This run uses the ASAP7 PDK with modified .lib files. The gates' delay, capacitance and power values were changed, so the results differ from those of the original ASAP7. The other PDK files (.lef, .gds, wire RC) are unchanged.

<file path="config.mk">
export PLATFORM = asap7
export DESIGN_NAME = cell_alloc_ctrl
export DESIGN_NICKNAME = d
export VERILOG_FILES = /design/src/rtl/cell_alloc_ctrl.sv
export SDC_FILE = /design/constraint.sdc
export NUM_CORES = 1
export LEC_CHECK = 0
export BC_NLDM_LIB_FILES = /design/modified/asap7sc7p5t_AO_RVT_FF_nldm_211120.lib /design/modified/asap7sc7p5t_INVBUF_RVT_FF_nldm_220122.lib /design/modified/asap7sc7p5t_OA_RVT_FF_nldm_211120.lib /design/modified/asap7sc7p5t_SIMPLE_RVT_FF_nldm_211120.lib /design/modified/asap7sc7p5t_SEQ_RVT_FF_nldm_220123.lib
export BUFFER_PORTS_ARGS = -buffer_cell BUFx2_ASAP7_75t_R
export CAP_MARGIN = 20
export CELL_PAD_IN_SITES_DETAIL_PLACEMENT = 1
export CELL_PAD_IN_SITES_GLOBAL_PLACEMENT = 2
export CORE_ASPECT_RATIO = 0.5
export CORE_MARGIN = 1.2
export CORE_UTILIZATION = 47
export CORNER = BC
export DETAILED_ROUTE_END_ITERATION = 7
export GPL_TIMING_DRIVEN = 1
export PLACE_DENSITY = 0.95
export SYNTH_ARGS = -nofsm -noshare
export SYNTH_HDL_FRONTEND = slang
export SYNTH_SLANG_ARGS = --single-unit
</file>
<file path="constraint.sdc">
# times in ps, capacitances in fF
create_clock -name clk -period 1570 [get_ports clk]
set_input_delay 314 -clock clk [delete_from_list [all_inputs] [get_ports clk]]
set_output_delay 314 -clock clk [all_outputs]
set_load 5 [all_outputs]
</file>
<file path="src/rtl/cell_alloc_ctrl.sv">
// Ingress buffer allocation: pops a free address per cell, writes the cell, queues {addr, deadline} for the scheduler.
// Latency: cell accept N -> buffer write N+1 -> descriptor valid N+2 (earliest); one cell per cycle sustained.
// Backpressure: cell_ready drops on an empty pool or a full 2-entry descriptor queue; releases stall while the free FIFO is full.
module cell_alloc_ctrl #(
    parameter int ADDR_WIDTH = 9,
    parameter int DATA_WIDTH = 16,
    parameter int DL_WIDTH   = 16
) (
    input  logic                  clk,
    input  logic                  rst_n,
    input  logic                  cell_valid,
    output logic                  cell_ready,
    input  logic [DATA_WIDTH-1:0] cell_data,
    input  logic [DL_WIDTH-1:0]   cell_deadline,
    output logic                  fl_rd_en,
    input  logic [ADDR_WIDTH-1:0] fl_rd_data,
    input  logic                  fl_empty,
    output logic                  fl_wr_en,
    output logic [ADDR_WIDTH-1:0] fl_wr_data,
    input  logic                  fl_full,
    output logic                  buf_we,
    output logic [ADDR_WIDTH-1:0] buf_waddr,
    output logic [DATA_WIDTH-1:0] buf_wdata,
    output logic                  desc_valid,
    input  logic                  desc_ready,
    output logic [ADDR_WIDTH-1:0] desc_addr,
    output logic [DL_WIDTH-1:0]   desc_deadline,
    input  logic                  rel_valid,
    output logic                  rel_ready,
    input  logic [ADDR_WIDTH-1:0] rel_addr,
    output logic [ADDR_WIDTH:0]   in_use_cnt,
    output logic                  err_double_free
);
    localparam int POOL = 1 << ADDR_WIDTH;
    localparam logic [ADDR_WIDTH:0] POOL_CELLS = (ADDR_WIDTH+1)'(POOL);

    typedef struct packed {
        logic [ADDR_WIDTH-1:0] addr;
        logic [DL_WIDTH-1:0]   dl;
    } desc_t;

    logic                  s1_valid_q, s1_valid_d;
    logic [DATA_WIDTH-1:0] s1_data_q, s1_data_d;
    logic [DL_WIDTH-1:0]   s1_dl_q, s1_dl_d;
    desc_t                 head_q, head_d, tail_q, tail_d;
    logic [1:0]            desc_cnt_q, desc_cnt_d;
    logic [POOL-1:0]       bitmap_q, bitmap_d;
    logic [ADDR_WIDTH:0]   in_use_q, in_use_d;
    logic                  err_q, err_d;

    logic       desc_pop, accept, alloc, rel_fire, rel_hit, rel_free;
    logic [2:0] occupancy;
    desc_t      push_dat;

    // Cells already committed downstream: queued descriptors plus the one in stage 1, minus the one leaving now.
    assign occupancy = {1'b0, desc_cnt_q} + {2'b00, s1_valid_q} - {2'b00, desc_pop};
    assign desc_valid = (desc_cnt_q != 2'd0);
    assign desc_pop   = desc_valid & desc_ready;
    assign cell_ready = ~fl_empty & (occupancy < 3'd2);
    assign accept     = cell_valid & cell_ready;
    assign alloc      = s1_valid_q;
    assign rel_fire   = rel_valid & ~fl_full;
    assign rel_hit    = bitmap_q[rel_addr];
    assign rel_free   = rel_fire & rel_hit;
    assign push_dat   = '{addr: fl_rd_data, dl: s1_dl_q};

    assign fl_rd_en        = accept;
    assign buf_we          = s1_valid_q;
    assign buf_waddr       = fl_rd_data;
    assign buf_wdata       = s1_data_q;
    assign fl_wr_en        = rel_free;
    assign fl_wr_data      = rel_addr;
    assign rel_ready       = ~fl_full;
    assign desc_addr       = head_q.addr;
    assign desc_deadline   = head_q.dl;
    assign in_use_cnt      = in_use_q;
    assign err_double_free = err_q;

    always_comb begin
        s1_valid_d = accept;
        s1_data_d  = s1_data_q;
        s1_dl_d    = s1_dl_q;
        head_d     = head_q;
        tail_d     = tail_q;
        desc_cnt_d = desc_cnt_q + 2'(alloc) - 2'(desc_pop);
        bitmap_d   = bitmap_q;
        in_use_d   = in_use_q;
        err_d      = err_q | (rel_fire & ~rel_hit);

        if (accept) begin
            s1_data_d = cell_data;
            s1_dl_d   = cell_deadline;
        end

        if (alloc && desc_pop) begin
            if (desc_cnt_q == 2'd2) begin
                head_d = tail_q;
                tail_d = push_dat;
            end else begin
                head_d = push_dat;
            end
        end else if (alloc) begin
            if (desc_cnt_q == 2'd0) head_d = push_dat;
            else                    tail_d = push_dat;
        end else if (desc_pop) begin
            head_d = tail_q;
        end

        // Clear before set so a same-cycle alloc of the released address keeps the bit.
        if (rel_free) bitmap_d[rel_addr] = 1'b0;
        if (alloc)    bitmap_d[fl_rd_data] = 1'b1;

        if (alloc && !rel_free && in_use_q != POOL_CELLS) in_use_d = in_use_q + 1'b1;
        else if (!alloc && rel_free && in_use_q != '0)    in_use_d = in_use_q - 1'b1;
    end

    always_ff @(posedge clk or negedge rst_n) begin
        if (!rst_n) begin
            s1_valid_q <= 1'b0;
            s1_data_q  <= '0;
            s1_dl_q    <= '0;
            head_q     <= '0;
            tail_q     <= '0;
            desc_cnt_q <= 2'd0;
            bitmap_q   <= '0;
            in_use_q   <= '0;
            err_q      <= 1'b0;
        end else begin
            s1_valid_q <= s1_valid_d;
            s1_data_q  <= s1_data_d;
            s1_dl_q    <= s1_dl_d;
            head_q     <= head_d;
            tail_q     <= tail_d;
            desc_cnt_q <= desc_cnt_d;
            bitmap_q   <= bitmap_d;
            in_use_q   <= in_use_d;
            err_q      <= err_d;
        end
    end
endmodule
</file>
<file path="asap7_excerpts/config.mk">
# Excerpt of asap7/config.mk
# A value set with ?= is a default, which the design's own settings replace.
export DONT_USE_CELLS          = *x1p*_ASAP7* *xp*_ASAP7*
export DONT_USE_CELLS          += SDF* ICG*
export PLACE_DENSITY ?= 0.60
export MIN_ROUTING_LAYER       ?= M2
export MIN_CLK_ROUTING_LAYER   ?= M4
export MAX_ROUTING_LAYER       ?= M7
</file>
<file path="asap7_excerpts/tech.lef">
# Excerpt of asap7/lef/asap7_tech_1x_201209.lef
LAYER M2
  TYPE ROUTING ;
  DIRECTION HORIZONTAL ;
  WIDTH 0.018 ;
  PITCH 0.045 0.036 ;
END M2
LAYER M3
  TYPE ROUTING ;
  DIRECTION VERTICAL ;
  PITCH 0.036 ;
  WIDTH 0.018 ;
END M3
LAYER M4
  TYPE ROUTING ;
  DIRECTION HORIZONTAL ;
  PITCH 0.048 ;
  WIDTH 0.024 ;
END M4
LAYER M5
  TYPE ROUTING ;
  DIRECTION VERTICAL ;
  PITCH 0.048 ;
  WIDTH 0.024 ;
END M5
LAYER M6
  TYPE ROUTING ;
  DIRECTION HORIZONTAL ;
  PITCH 0.064 ;
  WIDTH 0.032 ;
END M6
LAYER M7
  TYPE ROUTING ;
  DIRECTION VERTICAL ;
  PITCH 0.064 ;
  WIDTH 0.032 ;
  TYPE ROUTING ;
  DIRECTION VERTICAL ;
END M7
# Excerpt of asap7/lef/asap7sc7p5t_28_R_1x_220121a.lef
SITE asap7sc7p5t
  CLASS CORE ;
  SIZE 0.054 BY 0.270 ;
END asap7sc7p5t
</file>
<file path="asap7_excerpts/setRC.tcl">
# Excerpt of asap7/setRC.tcl
# kohm/um and fF/um, for estimates until the routed wires are extracted.
set_layer_rc -layer M2 -resistance 4.62311E-02 -capacitance 1.84542E-01
set_layer_rc -layer M3 -resistance 3.63251E-02 -capacitance 1.53955E-01
set_layer_rc -layer M4 -resistance 2.03083E-02 -capacitance 1.89434E-01
set_layer_rc -layer M5 -resistance 1.93005E-02 -capacitance 1.71593E-01
set_layer_rc -layer M6 -resistance 1.18619E-02 -capacitance 1.76146E-01
set_layer_rc -layer M7 -resistance 1.25311E-02 -capacitance 1.47030E-01
set_wire_rc -signal -resistance 3.23151E-02 -capacitance 1.73323E-01
set_wire_rc -clock -resistance 5.13971E-02 -capacitance 1.44549E-01
</file>
<file path="asap7_excerpts/modified/cells.lib">
/* modified .lib (not the original values) */
/* An excerpt, not the whole library; the values are the modified ones that the flow read. It holds,
   for a selection of cell families, the type with the most instances after synthesis of run 1. It
   also covers part of the worst setup path after synthesis of run 1. Some of that path's arcs have
   their delay table, with only the index points near the path's slews and loads. Where several
   tables fit an arc's edges, the slowest sets its delay; tables that set no delay on this path are
   left out. The other tables are samples, cut to their first index points. Units and nominal
   conditions, the same in each file, are given once. Everything else is left out. */
/* /design/modified/asap7sc7p5t_AO_RVT_FF_nldm_211120.lib (modified) */
library (asap7sc7p5t_AO_RVT_FF_nldm_211120) {
  delay_model : table_lookup;
  capacitive_load_unit (1,ff);
  leakage_power_unit : "1pW";
  time_unit : "1ps";
  voltage_unit : "1V";
  nom_voltage : 0.77;
  lu_table_template (delay_template_7x7_x1) {
    variable_1 : input_net_transition;
    variable_2 : total_output_net_capacitance;
  }
  power_lut_template (power_template_7x7_x1) {
    variable_1 : input_transition_time;
    variable_2 : total_output_net_capacitance;
  }
  cell (AO21x1_ASAP7_75t_R) {
    area : 0.08748;
    leakage_power () {
      value : 153.368;
    }
    pin (Y) {
      direction : output;
      function : "(A1 * A2) + (B)";
      max_capacitance : 46.08;
      timing () {
        related_pin : "A1";
        timing_sense : positive_unate;
        timing_type : combinational;
        cell_rise (delay_template_7x7_x1) {
          index_1 ("5, 10, 20");
          index_2 ("0.72, 1.44");
          values ( \
            "17.7199, 20.9889", \
            "18.9816, 22.2559", \
            "21.0707, 24.4048" \
          );
        }
      }
      internal_power () {
        related_pin : "B";
        when : "(!A1 * !A2)";
        rise_power (power_template_7x7_x1) {
          index_1 ("5, 10");
          index_2 ("0.72, 1.44, 2.88");
          values ( \
            "0.134528, 0.140857, 0.146345", \
            "0.128069, 0.133276, 0.138957" \
          );
        }
      }
    }
    pin (A1) {
      direction : input;
      capacitance : 0.533207;
    }
    pin (A2) {
      direction : input;
      capacitance : 0.545389;
    }
    pin (B) {
      direction : input;
      capacitance : 0.545638;
    }
  }
}
/* /design/modified/asap7sc7p5t_INVBUF_RVT_FF_nldm_220122.lib (modified) */
library (asap7sc7p5t_INVBUF_RVT_FF_nldm_211120) {
  lu_table_template (delay_template_7x7_x1) {
    variable_1 : input_net_transition;
    variable_2 : total_output_net_capacitance;
  }
  cell (BUFx2_ASAP7_75t_R) {
    area : 0.0729;
    leakage_power () {
      value : 116.551;
    }
    pin (Y) {
      direction : output;
      function : "A";
      max_capacitance : 92.16;
    }
    pin (A) {
      direction : input;
      capacitance : 0.478945;
    }
  }
  cell (BUFx6f_ASAP7_75t_R) {
    area : 0.1458;
    pin (Y) {
      direction : output;
      function : "A";
      max_capacitance : 184.32;
      timing () {
        related_pin : "A";
        timing_sense : positive_unate;
        timing_type : combinational;
        cell_rise (delay_template_7x7_x1) {
          index_1 ("10, 20, 40");
          index_2 ("5.76, 11.52");
          values ( \
            "19.2122, 23.0852", \
            "22.6101, 26.4999", \
            "27.2932, 31.2804" \
          );
        }
      }
    }
    pin (A) {
      direction : input;
      capacitance : 1.10652;
    }
  }
  cell (INVx1_ASAP7_75t_R) {
    area : 0.04374;
    leakage_power () {
      value : 44.6842;
    }
    pin (Y) {
      direction : output;
      function : "!A";
      max_capacitance : 46.08;
      timing () {
        related_pin : "A";
        timing_sense : negative_unate;
        timing_type : combinational;
        cell_rise (delay_template_7x7_x1) {
          index_1 ("5, 10, 20");
          index_2 ("0.72, 1.44");
          values ( \
            "6.07471, 8.38454", \
            "7.80342, 10.3514", \
            "10.2499, 13.6344" \
          );
        }
      }
    }
    pin (A) {
      direction : input;
      capacitance : 0.724739;
    }
  }
}
/* /design/modified/asap7sc7p5t_OA_RVT_FF_nldm_211120.lib (modified) */
library (asap7sc7p5t_OA_RVT_FF_nldm_211120) {
  lu_table_template (delay_template_7x7_x1) {
    variable_1 : input_net_transition;
    variable_2 : total_output_net_capacitance;
  }
  power_lut_template (power_template_7x7_x1) {
    variable_1 : input_transition_time;
    variable_2 : total_output_net_capacitance;
  }
  cell (OA33x2_ASAP7_75t_R) {
    area : 0.1458;
    pin (Y) {
      direction : output;
      function : "(A1 * B1) + (A1 * B2) + (A1 * B3) + (A2 * B1) + (A2 * B2) + (A2 * B3) + (A3 * B1) + (A3 * B2) + (A3 * B3)";
      max_capacitance : 92.16;
      timing () {
        related_pin : "A3";
        timing_sense : positive_unate;
        timing_type : combinational;
        when : "(!A1 * !A2 * B1 * B2 * B3)";
        cell_fall (delay_template_7x7_x1) {
          index_1 ("10, 20");
          index_2 ("1.44, 2.88, 5.76");
          values ( \
            "52.2562, 57.6565, 66.2228", \
            "56.9092, 62.3044, 70.8853" \
          );
        }
      }
    }
    pin (A1) {
      direction : input;
      capacitance : 0.561175;
    }
    pin (A2) {
      direction : input;
      capacitance : 0.532925;
    }
    pin (A3) {
      direction : input;
      capacitance : 0.595136;
    }
    pin (B1) {
      direction : input;
      capacitance : 0.594452;
    }
    pin (B2) {
      direction : input;
      capacitance : 0.57561;
    }
    pin (B3) {
      direction : input;
      capacitance : 0.629417;
    }
  }
  cell (OAI21x1_ASAP7_75t_R) {
    area : 0.11664;
    leakage_power () {
      value : 124.541;
    }
    pin (Y) {
      direction : output;
      function : "(!A1 * !A2) + (!B)";
      max_capacitance : 46.08;
      internal_power () {
        related_pin : "B";
        when : "(!A1 * A2)";
        rise_power (power_template_7x7_x1) {
          index_1 ("5, 10");
          index_2 ("0.72, 1.44, 2.88");
          values ( \
            "0.627663, 0.6398, 0.65668", \
            "0.613123, 0.620446, 0.635921" \
          );
        }
      }
    }
    pin (A1) {
      direction : input;
      capacitance : 1.20203;
    }
    pin (A2) {
      direction : input;
      capacitance : 1.04655;
    }
    pin (B) {
      direction : input;
      capacitance : 1.33752;
    }
  }
}
/* /design/modified/asap7sc7p5t_SIMPLE_RVT_FF_nldm_211120.lib (modified) */
library (asap7sc7p5t_SIMPLE_RVT_FF_nldm_250407) {
  lu_table_template (delay_template_7x7) {
    variable_1 : input_net_transition;
    variable_2 : total_output_net_capacitance;
  }
  cell (AND2x2_ASAP7_75t_R) {
    area : 0.08748;
    cell_leakage_power : 159.932;
    leakage_power () {
      value : 159.932;
    }
    pin (Y) {
      direction : output;
      function : "(A * B)";
      max_capacitance : 92.16;
    }
    pin (A) {
      direction : input;
      capacitance : 0.576838;
    }
    pin (B) {
      direction : input;
      capacitance : 0.588551;
    }
  }
  cell (AND3x1_ASAP7_75t_R) {
    area : 0.08748;
    pin (Y) {
      direction : output;
      function : "(A * B * C)";
      max_capacitance : 46.08;
      timing () {
        related_pin : "C";
        timing_sense : positive_unate;
        timing_type : combinational;
        cell_fall (delay_template_7x7) {
          index_1 ("10, 20, 40");
          index_2 ("0.72, 1.44");
          values ( \
            "15.0681, 17.3118", \
            "18.3708, 20.6516", \
            "23.0105, 25.3738" \
          );
        }
      }
    }
    pin (A) {
      direction : input;
      capacitance : 0.666388;
    }
    pin (B) {
      direction : input;
      capacitance : 0.624696;
    }
    pin (C) {
      direction : input;
      capacitance : 0.658325;
    }
  }
  cell (FAx1_ASAP7_75t_R) {
    area : 0.20412;
    cell_leakage_power : 413.021;
    leakage_power () {
      value : 413.021;
    }
    pin (CON) {
      direction : output;
      function : "(!A * !B) + (!A * !CI) + (!B * !CI)";
      max_capacitance : 46.08;
      timing () {
        related_pin : "A";
        timing_sense : negative_unate;
        timing_type : combinational;
        cell_rise (delay_template_7x7) {
          index_1 ("5, 10");
          index_2 ("0.72, 1.44, 2.88");
          values ( \
            "23.5974, 29.9477, 42.5085", \
            "25.8727, 32.2442, 44.8424" \
          );
        }
      }
    }
    pin (SN) {
      direction : output;
      function : "(A * B * !CI) + (A * !B * CI) + (!A * B * CI) + (!A * !B * !CI)";
      max_capacitance : 46.08;
    }
    pin (A) {
      direction : input;
      capacitance : 1.79809;
    }
    pin (B) {
      direction : input;
      capacitance : 1.97294;
    }
    pin (CI) {
      direction : input;
      capacitance : 1.45314;
    }
  }
  cell (NAND2x1_ASAP7_75t_R) {
    area : 0.08748;
    cell_leakage_power : 97.8506;
    leakage_power () {
      value : 97.8506;
    }
    pin (Y) {
      direction : output;
      function : "(!A) + (!B)";
      max_capacitance : 46.08;
      timing () {
        related_pin : "A";
        timing_sense : negative_unate;
        timing_type : combinational;
        cell_fall (delay_template_7x7) {
          index_1 ("10, 20, 40, 80");
          index_2 ("0.72, 1.44");
          values ( \
            "7.70153, 9.66654", \
            "9.00498, 11.2716", \
            "10.5542, 13.4417", \
            "11.7445, 15.6542" \
          );
        }
      }
    }
    pin (A) {
      direction : input;
      capacitance : 0.992662;
    }
    pin (B) {
      direction : input;
      capacitance : 0.994106;
    }
  }
  cell (NOR2x1_ASAP7_75t_R) {
    area : 0.08748;
    cell_leakage_power : 66.5157;
    leakage_power () {
      value : 66.5157;
    }
    pin (Y) {
      direction : output;
      function : "(!A * !B)";
      max_capacitance : 46.08;
      timing () {
        related_pin : "A";
        timing_sense : negative_unate;
        timing_type : combinational;
        cell_rise (delay_template_7x7) {
          index_1 ("5, 10");
          index_2 ("0.72, 1.44");
          values ( \
            "10.6399, 13.6022", \
            "12.551, 15.6079" \
          );
        }
      }
    }
    pin (A) {
      direction : input;
      capacitance : 1.27464;
    }
    pin (B) {
      direction : input;
      capacitance : 1.2919;
    }
  }
  cell (OR3x1_ASAP7_75t_R) {
    area : 0.08748;
    cell_leakage_power : 173.28;
    leakage_power () {
      value : 173.28;
    }
    pin (Y) {
      direction : output;
      function : "(A) + (B) + (C)";
      max_capacitance : 46.08;
    }
    pin (A) {
      direction : input;
      capacitance : 0.699454;
    }
    pin (B) {
      direction : input;
      capacitance : 0.65611;
    }
    pin (C) {
      direction : input;
      capacitance : 0.691507;
    }
  }
  cell (OR4x1_ASAP7_75t_R) {
    area : 0.10206;
    pin (Y) {
      direction : output;
      function : "(A) + (B) + (C) + (D)";
      max_capacitance : 46.08;
      timing () {
        related_pin : "D";
        timing_sense : positive_unate;
        timing_type : combinational;
        cell_fall (delay_template_7x7) {
          index_1 ("5, 10, 20");
          index_2 ("0.72, 1.44");
          values ( \
            "50.9548, 56.7102", \
            "52.5448, 58.296", \
            "55.5572, 61.3242" \
          );
        }
      }
    }
    pin (A) {
      direction : input;
      capacitance : 0.702915;
    }
    pin (B) {
      direction : input;
      capacitance : 0.6566;
    }
    pin (C) {
      direction : input;
      capacitance : 0.655197;
    }
    pin (D) {
      direction : input;
      capacitance : 0.674574;
    }
  }
  cell (TIEHIx1_ASAP7_75t_R) {
    area : 0.04374;
    cell_leakage_power : 1.13295;
    leakage_power () {
      value : 1.13295;
    }
    pin (H) {
      direction : output;
      function : "1";
    }
  }
  cell (XNOR2x2_ASAP7_75t_R) {
    area : 0.16038;
    cell_leakage_power : 279.401;
    leakage_power () {
      value : 279.401;
    }
    pin (Y) {
      direction : output;
      function : "(A * B) + (!A * !B)";
      max_capacitance : 92.16;
      timing () {
        related_pin : "A";
        timing_sense : non_unate;
        timing_type : combinational;
        cell_rise (delay_template_7x7) {
          index_1 ("5, 10, 20");
          index_2 ("1.44, 2.88");
          values ( \
            "26.9559, 29.9035", \
            "28.4579, 31.4125", \
            "31.0868, 34.0376" \
          );
        }
      }
    }
    pin (A) {
      direction : input;
      capacitance : 0.887437;
    }
    pin (B) {
      direction : input;
      capacitance : 0.831759;
    }
  }
}
/* /design/modified/asap7sc7p5t_SEQ_RVT_FF_nldm_220123.lib (modified) */
library (asap7sc7p5t_SEQ_RVT_FF_nldm_220123) {
  lu_table_template (delay_template_7x7) {
    variable_1 : input_net_transition;
    variable_2 : total_output_net_capacitance;
  }
  power_lut_template (passive_power_template_7x1) {
    variable_1 : input_transition_time;
  }
  cell (DFFASRHQNx1_ASAP7_75t_R) {
    area : 0.37908;
    leakage_power () {
      value : 263.126;
    }
    pin (QN) {
      direction : output;
      function : "IQN";
      max_capacitance : 46.08;
      timing () {
        related_pin : "CLK";
        timing_sense : non_unate;
        timing_type : rising_edge;
        cell_rise (delay_template_7x7) {
          index_1 ("5, 10");
          index_2 ("0.72, 1.44");
          values ( \
            "61.6963, 67.5946", \
            "64.2265, 70.1417" \
          );
        }
      }
    }
    pin (CLK) {
      direction : input;
      capacitance : 0.568562;
      internal_power () {
        when : "(!D * !RESETN * !SETN * !QN)";
        rise_power (passive_power_template_7x1) {
          index_1 ("5, 10, 20");
          values ( \
            "0.451575, 0.445041, 0.438712" \
          );
        }
      }
    }
    pin (D) {
      direction : input;
      capacitance : 0.704475;
    }
    pin (RESETN) {
      direction : input;
      capacitance : 0.907287;
    }
    pin (SETN) {
      direction : input;
      capacitance : 1.31584;
    }
    ff (IQN,IQNN) {
      clear : "!SETN";
      clocked_on : "CLK";
      next_state : "!D";
      preset : "!RESETN";
    }
  }
}
</file>
# results with the modified .lib
==> Word-level counts from Yosys, hierarchy flattened <==
Cells that the tools add are included.
{ "totals": {"reg_bits": 608, "in_bits": 57, "out_inout_bits": 76, "word_cells": 76} }
{ "classes": {"addsub": 6, "n_lt_le_gt_ge": 5, "eq_ne": 5, "muxes": 19, "n_bitwise": 13, "n_reduce_logical": 17} }
{ "op_table": {"columns": ["op", "n"], "rows": [
  ["2-to-1 mux 512 bit", 2],
  ["AND 512 bit", 1],
  ["inverter 512 bit", 1],
  ["OR 512 bit", 1],
  ["2-to-1 mux 25 bit", 9],
  ["less-than comparator 9 x 10 -> 1 bit, second input constant", 2],
  ["2-to-1 mux 10 bit", 2],
  ["demux 1 bit (select 9 bit)", 2],
  [">= comparator 9 x 1 -> 1 bit, second input constant", 2],
  ["adder 10 x 1 -> 10 bit, second input constant", 1],
  ["inequality test 10 bit, second input constant", 1],
  ["nonzero test 10 bit", 1],
  ["subtractor 10 x 1 -> 10 bit, second input constant", 1],
  ["binary-select mux 1 bit (select 9 bit)", 1],
  ["logical AND 1 bit", 7],
  ["AND 1 bit", 6],
  ["nonzero test 2 bit", 3],
  ["adder 2 x 1 -> 3 bit", 1],
  ["less-than comparator 3 x 2 -> 1 bit, second input constant", 1],
  ["2-to-1 mux 1 bit", 3],
  ["inequality test 3 x 1 -> 1 bit, second input constant", 1],
  ["inverter 1 bit", 3],
  ["AND reduction 3 bit", 1],
  ["nonzero test 3 bit", 1],
  ["10 further kinds", 11]
]} }

==> Longest topological paths before layout <==
Gate-level depths: netlist of run 1.
{ "depth": {"word_depth": 9, "depth_mapped": 19, "ltp_nobuf": 16} }

==> Least setup slack after synthesis of run 1 <==
No wires, ideal clock.
{ "synth_path": {"path_type": "input port to output port", "from": "input rel_addr[1]", "to": "output fl_wr_en", "arrival_ps": 693.8, "t_required_ps": 1256.0, "slack_ps": 562.2, "cell_stages": 11, "n_path_buf": 4, "path_cell_list": "BUFx4f -> BUFx6f -> BUFx4f -> NAND2x1 -> OA211x2 -> OA33x2 -> AND3x1 -> OR4x1 -> OR4x1 -> OA31x2 -> BUFx3"} }
{ "synth_between": {"elab_chain_cells": 3} }
{ "synth_lines": {"columns": ["item", "line_no", "source"], "rows": [
  ["from (decl)", "30", "input logic [ADDR_WIDTH-1:0] rel_addr,"],
  ["binary-select mux 1 bit (select 9 bit)", "63", "assign rel_hit = bitmap_q[rel_addr];"],
  ["2-to-1 mux 1 bit (implied by the code)", "63", null],
  ["AND 1 bit", "64", "assign rel_free = rel_fire & rel_hit;"],
  ["to (decl)", "18", "output logic fl_wr_en,"]
]} }
No other way between the ends. The select of a mux whose other input is x is not followed.

==> Worst setup path in the final report of run 1 <==
{ "layout_path": {"from": "input rel_addr[0]", "to": "output fl_wr_en"} }
The elaborated chain is that of the path after synthesis.

==> The excerpt's cells in the synthesized netlist of run 1 <==
{ "synth_cell_usage": {"columns": ["cell", "n", "total_area_um2"], "rows": [
  ["DFFASRHQNx1", 608, 230.481],
  ["AO21x1", 560, 48.989],
  ["OAI21x1", 491, 57.270],
  ["NAND2x1", 353, 30.880],
  ["INVx1", 324, 14.172],
  ["BUFx2", 294, 21.433],
  ["AND2x2", 78, 6.823],
  ["AND3x1", 61, 5.336],
  ["NOR2x1", 56, 4.899],
  ["OA33x2", 41, 5.978],
  ["OR3x1", 30, 2.624],
  ["OR4x1", 28, 2.858],
  ["XNOR2x2", 10, 1.604],
  ["FAx1", 1, 0.204],
  ["BUFx6f", 1, 0.146],
  ["TIEHIx1", 1, 0.044],
  ["other types (16)", 412, 47.779],
  ["all cells", 3349, 481.519]
]} }

==> Worst setup path after synthesis of run 1, arc by arc <==
No wires, ideal clock.
{ "synth_path_start": {"path_type": "input port to output port", "port_arrival_ps": 314.0} }
{ "synth_arcs": {"columns": ["cell", "arc", "edges", "input_transition_ps", "fanout", "load_fF", "arc_delay_ps"], "rows": [
  ["BUFx4f", "A->Y", "rise->rise", 0.0, 6, 4.12, 15.7],
  ["BUFx6f", "A->Y", "rise->rise", 12.4, 10, 7.73, 21.4],
  ["BUFx4f", "A->Y", "rise->rise", 14.9, 10, 9.41, 26.7],
  ["NAND2x1", "A->Y", "rise->fall", 23.0, 1, 0.42, 8.2],
  ["OA211x2", "B->Y", "fall->fall", 12.4, 1, 0.59, 46.4],
  ["OA33x2", "A3->Y", "fall->fall", 16.1, 1, 0.65, 52.1],
  ["AND3x1", "C->Y", "fall->fall", 17.7, 1, 0.67, 17.5],
  ["OR4x1", "D->Y", "fall->fall", 7.3, 1, 0.66, 51.2],
  ["OR4x1", "B->Y", "fall->fall", 19.2, 2, 1.60, 60.1],
  ["OA31x2", "A1->Y", "fall->fall", 29.0, 6, 3.72, 43.6],
  ["BUFx3", "A->Y", "fall->fall", 27.2, 10, 11.41, 36.8]
]} }
{ "synth_path_end": {"arrival_ps": 693.8, "t_required_ps": 1256.0, "slack_ps": 562.2} }

# results with the modified .lib
==> flow_metrics.env, run 1 <==
export IMPL_outcome="finished with violations"
export IMPL_violations="max-slew violations"
export IMPL_drive_gt1_share_pct=17.4
export IMPL_finalSetupViolCount=0
export IMPL_synth_seq_cells=608
export IMPL_synthDistinctLibCells=32
export IMPL_nets=3900
export IMPL_r2r_start="bitmap_q[415]$_DFF_PN0_"
export IMPL_crit_path_start_kind="input port"
export IMPL_cts_sink_count=608
export IMPL_rsz0062_at_grt="false"
export IMPL_routed_wl_microns=13900
export IMPL_root_buffer="BUFx16f"
export IMPL_cts_resized=0
export IMPL_p_leak_nw=448
export IMPL_vias=36461
export IMPL_yosys_warnings=1
export IMPL_total_power_mw=2.02
export IMPL_hpwl_microns=8200
export IMPL_wire_per_inst_microns=3.42
export IMPL_peakVddDrop_mv=2.16
export IMPL_worstPathMaxFanout=75
export IMPL_grt_ovfl_total=0
export IMPL_cts_tree="built"
export IMPL_tns_ps=0
export IMPL_ys_seq_area_share_pct=47.9
export IMPL_diodes=0
export IMPL_synth_xor_area_share_pct=0.333
export IMPL_core_area_sq_um=1010
export IMPL_slowest_delay_ps=150
export IMPL_start_util_pct=47.5
export IMPL_synth_cells=3349
export IMPL_postCtsSetupBuffers=0
export IMPL_min_to="err_double_free$_DFF_PN0_"
export IMPL_first_global_vias=32299
export IMPL_antenna_left=0
export IMPL_gp_congestion=0.587
export IMPL_path_clk_slew_ps=17
export IMPL_power_density_nw_per_um2=3850
export IMPL_critPathCaptureType="output port"
export IMPL_synthAdderAreaFrac_pct=0.0424
export IMPL_die_width_microns=47.7
export IMPL_max_freq_ghz=0.705
export IMPL_synth_compound_area_share_pct=31.5
export IMPL_postSynthAreaPerCell_sq_um=0.144
export IMPL_synth_top_area_share_pct=47.9
export IMPL_grt_pass1_wl_microns=20100
export IMPL_synth_comb_area_leader="compound AO/OA/AOI/OAI gates"
export IMPL_synth_main_ff_cell="DFFASRHQNx1"
export IMPL_track_usage_pct=13.7
export IMPL_skew_ps=11.7
export IMPL_grt_max_degree=124
export IMPL_synth_area_sq_um=482
export IMPL_die_y_microns=25.0
export IMPL_die_area_sq_um=1190
export IMPL_clk_latency_ps=92
export IMPL_hold_path_depth=1
export IMPL_ys_top_cells_by_area="DFFASRHQNx1 (48%), OAI21x1 (12%), AO21x1 (10%)"
export IMPL_min_period_ps=1419
export IMPL_pin_count=133
export IMPL_yosysMostFrequentCell="DFFASRHQNx1"
export IMPL_slew_violations=44
export IMPL_reg2regPathDepth=16
export IMPL_fin_util_pct=51.9
export IMPL_dr_pass1_iters=4
export IMPL_hp_start="err_double_free$_DFF_PN0_"
export IMPL_ys_async_sr_fraction_pct=100
export IMPL_crit_path_top_delay_cell="INVx2"
export IMPL_ff2ff_setup_slack_ps=704
export IMPL_cts_buffer_depth=3
export IMPL_port_buffer_count=132
export IMPL_r2r_end="in_use_cnt[8]$_DFFE_PN0P_"
export IMPL_slew_headroom_pct=-13.6
export IMPL_synth_top_area_cell="DFFASRHQNx1"
export IMPL_period_share_pct=90.4
export IMPL_drc=0
export IMPL_drv_cap=0
export IMPL_hold_viol=0
export IMPL_arrival_ps=1105
export IMPL_tightestPinTransition_ps=364
export IMPL_first_iter_violations=1204
export IMPL_vias_per_cell=8.95
export IMPL_cts_buffers_inserted=36
export IMPL_area_delta_synth_final_pct=9.25
export IMPL_critPathKind="input port to output port"
export IMPL_critical_path_required_ps=1256
export IMPL_cp_cell_sequence="BUFx2, INVx2, BUFx3, OA211x2, OA33x2, AND3x1, OR4x1, OR4x1, OA31x2, BUFx2"
export IMPL_htreeDepth=2
export IMPL_rows=83
export IMPL_worstHoldPathType="flip-flop to flip-flop"
export IMPL_synth_simple_area_share_pct=12.0
export IMPL_yosys_top_cells_count="DFFASRHQNx1 (608), AO21x1 (560), OAI21x1 (491)"
export IMPL_ctsHoldBuffers=0
==> how the worst max path moves through the flow <==
stage | from | endpoint | slack (ps) | cells past startpoint
4_1_cts | rel_addr[0] | fl_wr_en | 173 | 10
5_1_grt | rel_addr[0] | fl_wr_en | 144 | 10
2_1_floorplan | rel_addr[1] | fl_wr_en | 562 | 11
3_5_place_dp | rel_addr[0] | fl_wr_en | 179 | 10
3_3_place_gp | rel_addr[0] | fl_wr_en | 187 | 10
6_report | rel_addr[0] | fl_wr_en | 151 | 10
==> layout by cell type, fill, tap and decap left out, drive strengths merged, types with 6 or more instances in the layout <==
cell,count
DFFASRHQN,608
TIEHI,608
AO21,560
OAI21,491
NAND2,353
INV,330
OA211,248
BUF,242
AND2,78
AND3,61
NOR2,56
OA33,41
OR3,30
OR4,28
OAI22,25
AOI21,24
AND4,18
AO33,15
OR5,11
XNOR2,10
OR2,8
AO32,6
==> cells by family (layout without fill, tap and decap cells) <==
family	count (synthesis)	after routing
AOI/OAI and AO/OA	1420	1420
xor gates and xnor gates	10	10
adders and majority gates	1	1
buffers and inverters	661	572
DFF	608	608
other	1	608
and+or+nand+nor	648	648
==> metal layers <==
metal	track usage [%]	vias to the layer above	wire length [microns]
M7	0	-	0
M6	0	0	0
M2	33.3	21016	4630
M1	-	11894	-
M3	27.7	3286	6690
M4	4.55	263	2390
M5	1.59	2	228
==> worst max-delay path: cells and delay by family <==
kind / cells / cell delay [ps]
buf+inv: 4 / 374
compound gates: 3 / 210
simple gates: 3 / 166
==> state kept, by name, summed over array words and instances, names as in the netlist <==
signal,cells
bitmap_q,512
buf_wdata,16
buf_we,1
desc_addr,9
desc_cnt_q,2
desc_deadline,16
err_double_free,1
in_use_cnt,10
s1_dl_q,16
tail_q,25
==> layout make-up <==
cell class | instances | area [sq um]
repair buffers | 183 | 14.8
well taps | 208 | 6.07
fillers | 6538 | 487
multi-input cells | 2079 | 212
clock inverters | 4 | 0.233
clock buffers | 59 | 21.6
tie cells | 608 | 26.6
flip-flops and latches | 608 | 230
inverters | 326 | 14.3
==> where the power goes <==
group          switching [mW]  internal, mW  total (mW)
sequential             0.0380         0.779       0.818
combinational           0.170         0.150       0.319
clock                   0.228         0.658       0.886
==> through the flow <==
step / setup WS, ps / cells / hold WS, ps / cell area (sq um)
4_1_cts: 173 / 4075 / 62.1 / 526
3_3_place_gp: 187 / 4012 / 61.3 / 504
5_1_grt: 144 / 4075 / 64.4 / 526
2_1_floorplan: 562 / 3956 / 58.0 / 508
3_5_place_dp: 179 / 4012 / 61.4 / 504
6_report: 151 / 4075 / 61.1 / 526
Note: power is estimated with default switching activity, not from simulation.
==> run 2: changes to the inputs <==
- CORE_UTILIZATION: 47 -> 39
- PLACE_DENSITY: 0.95 -> 0.87
- clock period: 1570 -> 1290 ps (I/O delays scaled with it)
# results with the modified .lib
==> flow_metrics.env, run 2 (synthesis results as in run 1) <==
export IMPL_outcome="completed"
export IMPL_path_depth=11
export IMPL_p_clk_share_pct=41.0
export IMPL_skew_ps=12.3
export IMPL_worstHoldPathType="flip-flop to flip-flop"
export IMPL_cts_sink_count=608
export IMPL_tightestPinTransition_ps=309
export IMPL_p_leak_nw=447
export IMPL_cts_buffers_inserted=37
export IMPL_grt_ovfl_total=0
export IMPL_first_iter_violations=1005
export IMPL_crit_family="compound AO/OA/AOI/OAI gates"
export IMPL_slew_violations=0
export IMPL_r2r_start="bitmap_q[118]$_DFF_PN0_"
export IMPL_dr_pass1_iters=4
export IMPL_drv_cap=0
export IMPL_slowest_delay_ps=88
export IMPL_period_share_pct=89.2
export IMPL_pin_count=133
export IMPL_m4_wirelength_microns=1960
export IMPL_fillers=7267
export IMPL_area_delta_synth_final_pct=9.25
export IMPL_hpwl_microns=8560
export IMPL_ff2ff_setup_slack_ps=477
export IMPL_grt_pass1_wl_microns=20400
export IMPL_port_buffer_count=132
export IMPL_max_freq_ghz=0.869
export IMPL_core_area_sq_um=1220
export IMPL_slew_headroom_pct=3.38
export IMPL_worstPathMaxFanout=44
export IMPL_layout_common_cells="DFFASRHQNx1 (608), TIEHIx1 (608), AO21x1 (560), OAI21x1 (491), NAND2x1 (344)"
export IMPL_crit_path_top_delay_cell="OA211x2"
export IMPL_critPathCaptureType="output port"
export IMPL_clk_latency_ps=91
export IMPL_gp_congestion=0.585
export IMPL_crit_end="fl_wr_en"
export IMPL_largest_register="bitmap_q"
export IMPL_drive_gt1_share_pct=17.7
export IMPL_post_place_cells=4047
export IMPL_largest_reg_flops=512
export IMPL_largestRegisters="bitmap_q x512, tail_q x25"
export IMPL_cts_buffer_depth=3
export IMPL_rows=91
export IMPL_cp_cell_sequence="BUFx2, INVx2, BUFx6f, OA211x2, OA33x2, AND3x1, OR4x1, OR4x1, OA31x2, BUFx3, BUFx2"
export IMPL_p_sw_share_pct=22.7
export IMPL_nets=3916
export IMPL_fin_util_pct=43.1
export IMPL_die_y_microns=27.2
export IMPL_cts_resized=0
export IMPL_first_global_vias=32247
export IMPL_peakVddDrop_mv=1.85
export IMPL_r2r_end="in_use_cnt[8]$_DFFE_PN0P_"
export IMPL_track_usage_pct=11.6
export IMPL_grt_max_degree=91
export IMPL_comb_power_share_pct=16.6
export IMPL_arrival_ps=892
export IMPL_finalSetupViolCount=0
export IMPL_power_frac_seq_pct=42.4
export IMPL_path_clk_slew_ps=19
export IMPL_p_int_mw=1.81
export IMPL_vias_per_cell=8.91
export IMPL_switchingPower_uw=532
export IMPL_ctsHoldBuffers=0
export IMPL_drc=0
export IMPL_vias=36617
export IMPL_critical_path_required_ps=1032
export IMPL_rsz0062_at_grt="false"
export IMPL_cts_tree="built"
export IMPL_start_util_pct=39.5
export IMPL_reg2regPathDepth=16
export IMPL_diodes=0
export IMPL_min_period_ps=1150
export IMPL_power_density_nw_per_um2=4460
export IMPL_hold_viol=0
export IMPL_cp_num_buf_inv=5
export IMPL_htreeDepth=2
export IMPL_wire_per_inst_microns=3.44
export IMPL_tns_ps=0
export IMPL_die_width_microns=52.1
export IMPL_root_buffer="BUFx16f"
export IMPL_startpoint="rel_addr[0]"
export IMPL_m2_length_microns=5120
export IMPL_crit_path_start_kind="input port"
export IMPL_antenna_left=0
export IMPL_routed_wl_microns=14100
export IMPL_postCtsSetupBuffers=0
export IMPL_critPathKind="input port to output port"
export IMPL_total_power_mw=2.34
export IMPL_fin_cells=4108
export IMPL_wl_m3_microns=6810
export IMPL_die_area_sq_um=1420
run 2: changes by cell type in the layout (fill, tap and decap cells not counted), sizes merged:
cell,change
BUF,+7
CKINVDC,+1
INV,+5
run 2: worst reg2reg max path, stage by stage, from the launching register on:
cell	delay, ps
DFFASRHQNx1	79
NAND2x1	14
OA211x2	44
OA33x2	40
AND3x1	31
OR4x1	47
OR4x1	51
OA31x2	93
OR2x2	75
INVx2	18
FAx1	46
INVx1	29
OR4x1	67
OR4x1	60
OR3x1	44
AO22x1	30
XNOR2x2	28
run 2: power groups by stage:
stage | clock, mW | combinational (mW) | sequential, mW
floorplan | 0 | 0.308 | 1.01
global placement | 0 | 0.385 | 1.02
detailed placement | 0 | 0.387 | 1.02
CTS | 0.961 | 0.389 | 0.995
global route | 0.985 | 0.405 | 0.997
finish | 0.961 | 0.389 | 0.995
run 2: worst min-delay path by stage:
stage | start | cells past startpoint | slack, ps | end
floorplan | err_double_free$_DFF_PN0_ | 1 | 58 | err_double_free$_DFF_PN0_
global placement | err_double_free$_DFF_PN0_ | 1 | 61 | err_double_free$_DFF_PN0_
detailed placement | err_double_free$_DFF_PN0_ | 1 | 62 | err_double_free$_DFF_PN0_
CTS | err_double_free$_DFF_PN0_ | 1 | 62 | err_double_free$_DFF_PN0_
global route | err_double_free$_DFF_PN0_ | 1 | 63 | err_double_free$_DFF_PN0_
finish | err_double_free$_DFF_PN0_ | 1 | 61 | err_double_free$_DFF_PN0_
run 2: per-stage QoR:
step,hold slack [ps],instance area [sq um],worst slack [ps]
floorplan,58.0,508,350
global placement,60.5,506,144
detailed placement,61.6,507,144
CTS,62.4,526,166
global route,63.5,526,132
finish,61.3,526,140
run 2: final cells by class:
cell class | instances | area (sq um) | area share, %
sequential | 608 | 230 | 43.8
multi-input combinational | 2079 | 212 | 40.3
tie | 608 | 26.6 | 5.06
clock buffer | 51 | 18.3 | 3.49
timing repair buffer | 198 | 16.7 | 3.18
inverter | 326 | 14.3 | 2.72
tap | 228 | 6.65 | 1.26
clock inverter | 10 | 0.904 | 0.172
run 2: metal layers:
metal	up-vias	share of wire (%)	global-route usage (%)
M5	4	1.6	1.26
M6	0	0.021	0
M4	209	14	3.08
M7	-	0	0
M1	11923	-	-
M3	2926	48	23.8
M2	21555	36	28.6
==> run 3: changes to the inputs <==
- CELL_PAD_IN_SITES_DETAIL_PLACEMENT: 1 -> 0
- CELL_PAD_IN_SITES_GLOBAL_PLACEMENT: 2 -> 1
- CORE_UTILIZATION: 39 -> 46
# results with the modified .lib
==> flow_metrics.env, run 3 (synthesis results as in run 1) <==
export IMPL_cp_cell_sequence="BUFx2, INVx2, BUFx6f, OA211x2, OA33x2, AND3x1, OR4x1, OR4x1, OA31x2, BUFx3, BUFx2"
export IMPL_drive_gt1_share_pct=17.5
export IMPL_m2_length_microns=4190
export IMPL_diodes=0
export IMPL_first_global_vias=31127
export IMPL_period_share_pct=86.7
export IMPL_tightestPinTransition_ps=278
export IMPL_reg2regPathDepth=16
export IMPL_slew_headroom_pct=13.2
export IMPL_slowest_delay_ps=94
export IMPL_power_density_nw_per_um2=4680
export IMPL_vias_per_cell=8.94
export IMPL_arrival_ps=860
export IMPL_crit_path_start_kind="input port"
export IMPL_rsz0062_at_grt="false"
export IMPL_grt_ovfl_total=0
export IMPL_max_freq_ghz=0.894
export IMPL_htreeDepth=2
export IMPL_use_m4_pct=3.94
export IMPL_postCtsSetupBuffers=0
export IMPL_root_buffer="BUFx16f"
export IMPL_fin_cells=4086
export IMPL_dr_pass1_iters=6
export IMPL_drv_cap=0
export IMPL_core_area_sq_um=1040
export IMPL_hold_viol=0
export IMPL_pin_count=133
export IMPL_nets=3907
export IMPL_cts_resized=0
export IMPL_drc=0
export IMPL_hold_path_depth=1
export IMPL_gp_congestion=0.590
export IMPL_wl_m3_microns=6530
export IMPL_post_place_cells=4021
export IMPL_m4_wirelength_microns=2430
export IMPL_path_clk_slew_ps=18
export IMPL_worstPathMaxFanout=60
export IMPL_critPathCaptureType="output port"
export IMPL_port_buffer_count=132
export IMPL_rows=84
export IMPL_min_period_ps=1118
export IMPL_p_sw_share_pct=21.7
export IMPL_die_width_microns=48.2
export IMPL_p_leak_nw=450
export IMPL_grt_busiest_layer="M2"
export IMPL_p_int_mw=1.93
export IMPL_first_iter_violations=1166
export IMPL_critPathKind="input port to output port"
export IMPL_largest_register="bitmap_q"
export IMPL_p_clk_share_pct=44.0
export IMPL_clk_latency_ps=89
export IMPL_start_util_pct=46.5
export IMPL_grt_util_m2_pct=31.0
export IMPL_grt_use_m3_pct=26.0
export IMPL_cts_buffer_depth=3
export IMPL_largest_reg_flops=512
export IMPL_finalSetupViolCount=0
export IMPL_power_frac_seq_pct=40.3
export IMPL_crit_path_top_delay_cell="OA211x2"
export IMPL_worstHoldPathType="flip-flop to flip-flop"
export IMPL_cts_buffers_inserted=37
export IMPL_routed_wl_microns=13400
export IMPL_cts_sink_count=608
export IMPL_comb_power_share_pct=15.7
export IMPL_grt_max_degree=106
export IMPL_vias=36526
export IMPL_layout_common_cells="DFFASRHQNx1 (608), TIEHIx1 (608), AO21x1 (560), OAI21x1 (491), NAND2x1 (344)"
export IMPL_critical_path_required_ps=1032
export IMPL_hpwl_microns=7760
export IMPL_skew_ps=9.84
export IMPL_slew_violations=0
export IMPL_tns_ps=0
export IMPL_cts_tree="built"
export IMPL_die_area_sq_um=1220
export IMPL_peakVddDrop_mv=2.25
export IMPL_largestRegisters="bitmap_q x512, tail_q x25"
export IMPL_grt_pass1_wl_microns=19300
export IMPL_antenna_left=0
export IMPL_die_y_microns=25.3
export IMPL_track_usage_pct=12.8
export IMPL_area_delta_synth_final_pct=9.60
export IMPL_outcome="completed"
export IMPL_ctsHoldBuffers=0
export IMPL_switchingPower_uw=537
export IMPL_wire_per_inst_microns=3.28
## run 3: cell types whose count changed in the layout (fill, tap and decap cells not counted), sizes merged
cell,delta
CKINVDC,+1
INV,-5
BUF,-1
## run 3: final timing paths
| check | start | to | slack, ps |
|---|---|---|---|
| min reg2reg | err_double_free$_DFF_PN0_ | err_double_free$_DFF_PN0_ | 62 |
| min in group asynchronous | rst_n | bitmap_q[109]$_DFF_PN0_ | 162 |
| max | rel_addr[0] | fl_wr_en | 172 |
| max reg2reg | bitmap_q[415]$_DFF_PN0_ | in_use_cnt[8]$_DFFE_PN0P_ | 536 |
| max in group asynchronous | rst_n | bitmap_q[156]$_DFF_PN0_ | 863 |
| min | err_double_free$_DFF_PN0_ | err_double_free$_DFF_PN0_ | 62 |
## run 3: per-layer routing
| layer | vias to the layer above | part of all wire (%) |
|---|---|---|
| M1 | 11909 | - |
| M2 | 20687 | 31 |
| M3 | 3683 | 49 |
| M4 | 239 | 18 |
| M5 | 8 | 1.8 |
| M6 | 0 | 0.10 |
| M7 | - | 0 |
## run 3: final cells by class
cell class	instances	area [sq um]
repair buffers	189	15.6
flip-flops and latches	608	230
multi-input cells	2079	212
well taps	211	6.15
inverters	326	14.3
clock inverters	6	1.05
clock buffers	59	21.5
fillers	5041	508
tie cells	608	26.6
## run 3: power groups by stage
stage	registers [mW]	clock network (mW)	logic, mW
final	0.995	1.09	0.389
after global routing	0.997	1.11	0.402
after global placement	1.02	0	0.383
after detailed placement	1.02	0	0.385
after CTS	0.994	1.08	0.386
after floorplan	1.01	0	0.308
## run 3: through the flow
| stage | instance area (sq um) | util, % | hold WS, ps | worst slack [ps] | power, mW |
|---|---|---|---|---|---|
| 6_report | 528 | 50.9 | 62.2 | 172 | 2.47 |
| 5_1_grt | 528 | 50.9 | 63.3 | 165 | 2.51 |
| 4_1_cts | 528 | 50.9 | 61.3 | 187 | 2.47 |
| 3_5_place_dp | 505 | 48.8 | 60.6 | 186 | 1.40 |
| 3_3_place_gp | 505 | 48.8 | 60.4 | 188 | 1.40 |
| 2_1_floorplan | 508 | - | 58.0 | 350 | 1.31 |
## run 3: critical path: cells and delay by family
kind / cells / cell delay (ps)
buffers and inverters: 5 / 212
AO/OA/AOI/OAI: 3 / 197
AND/OR/NAND/NOR: 3 / 161
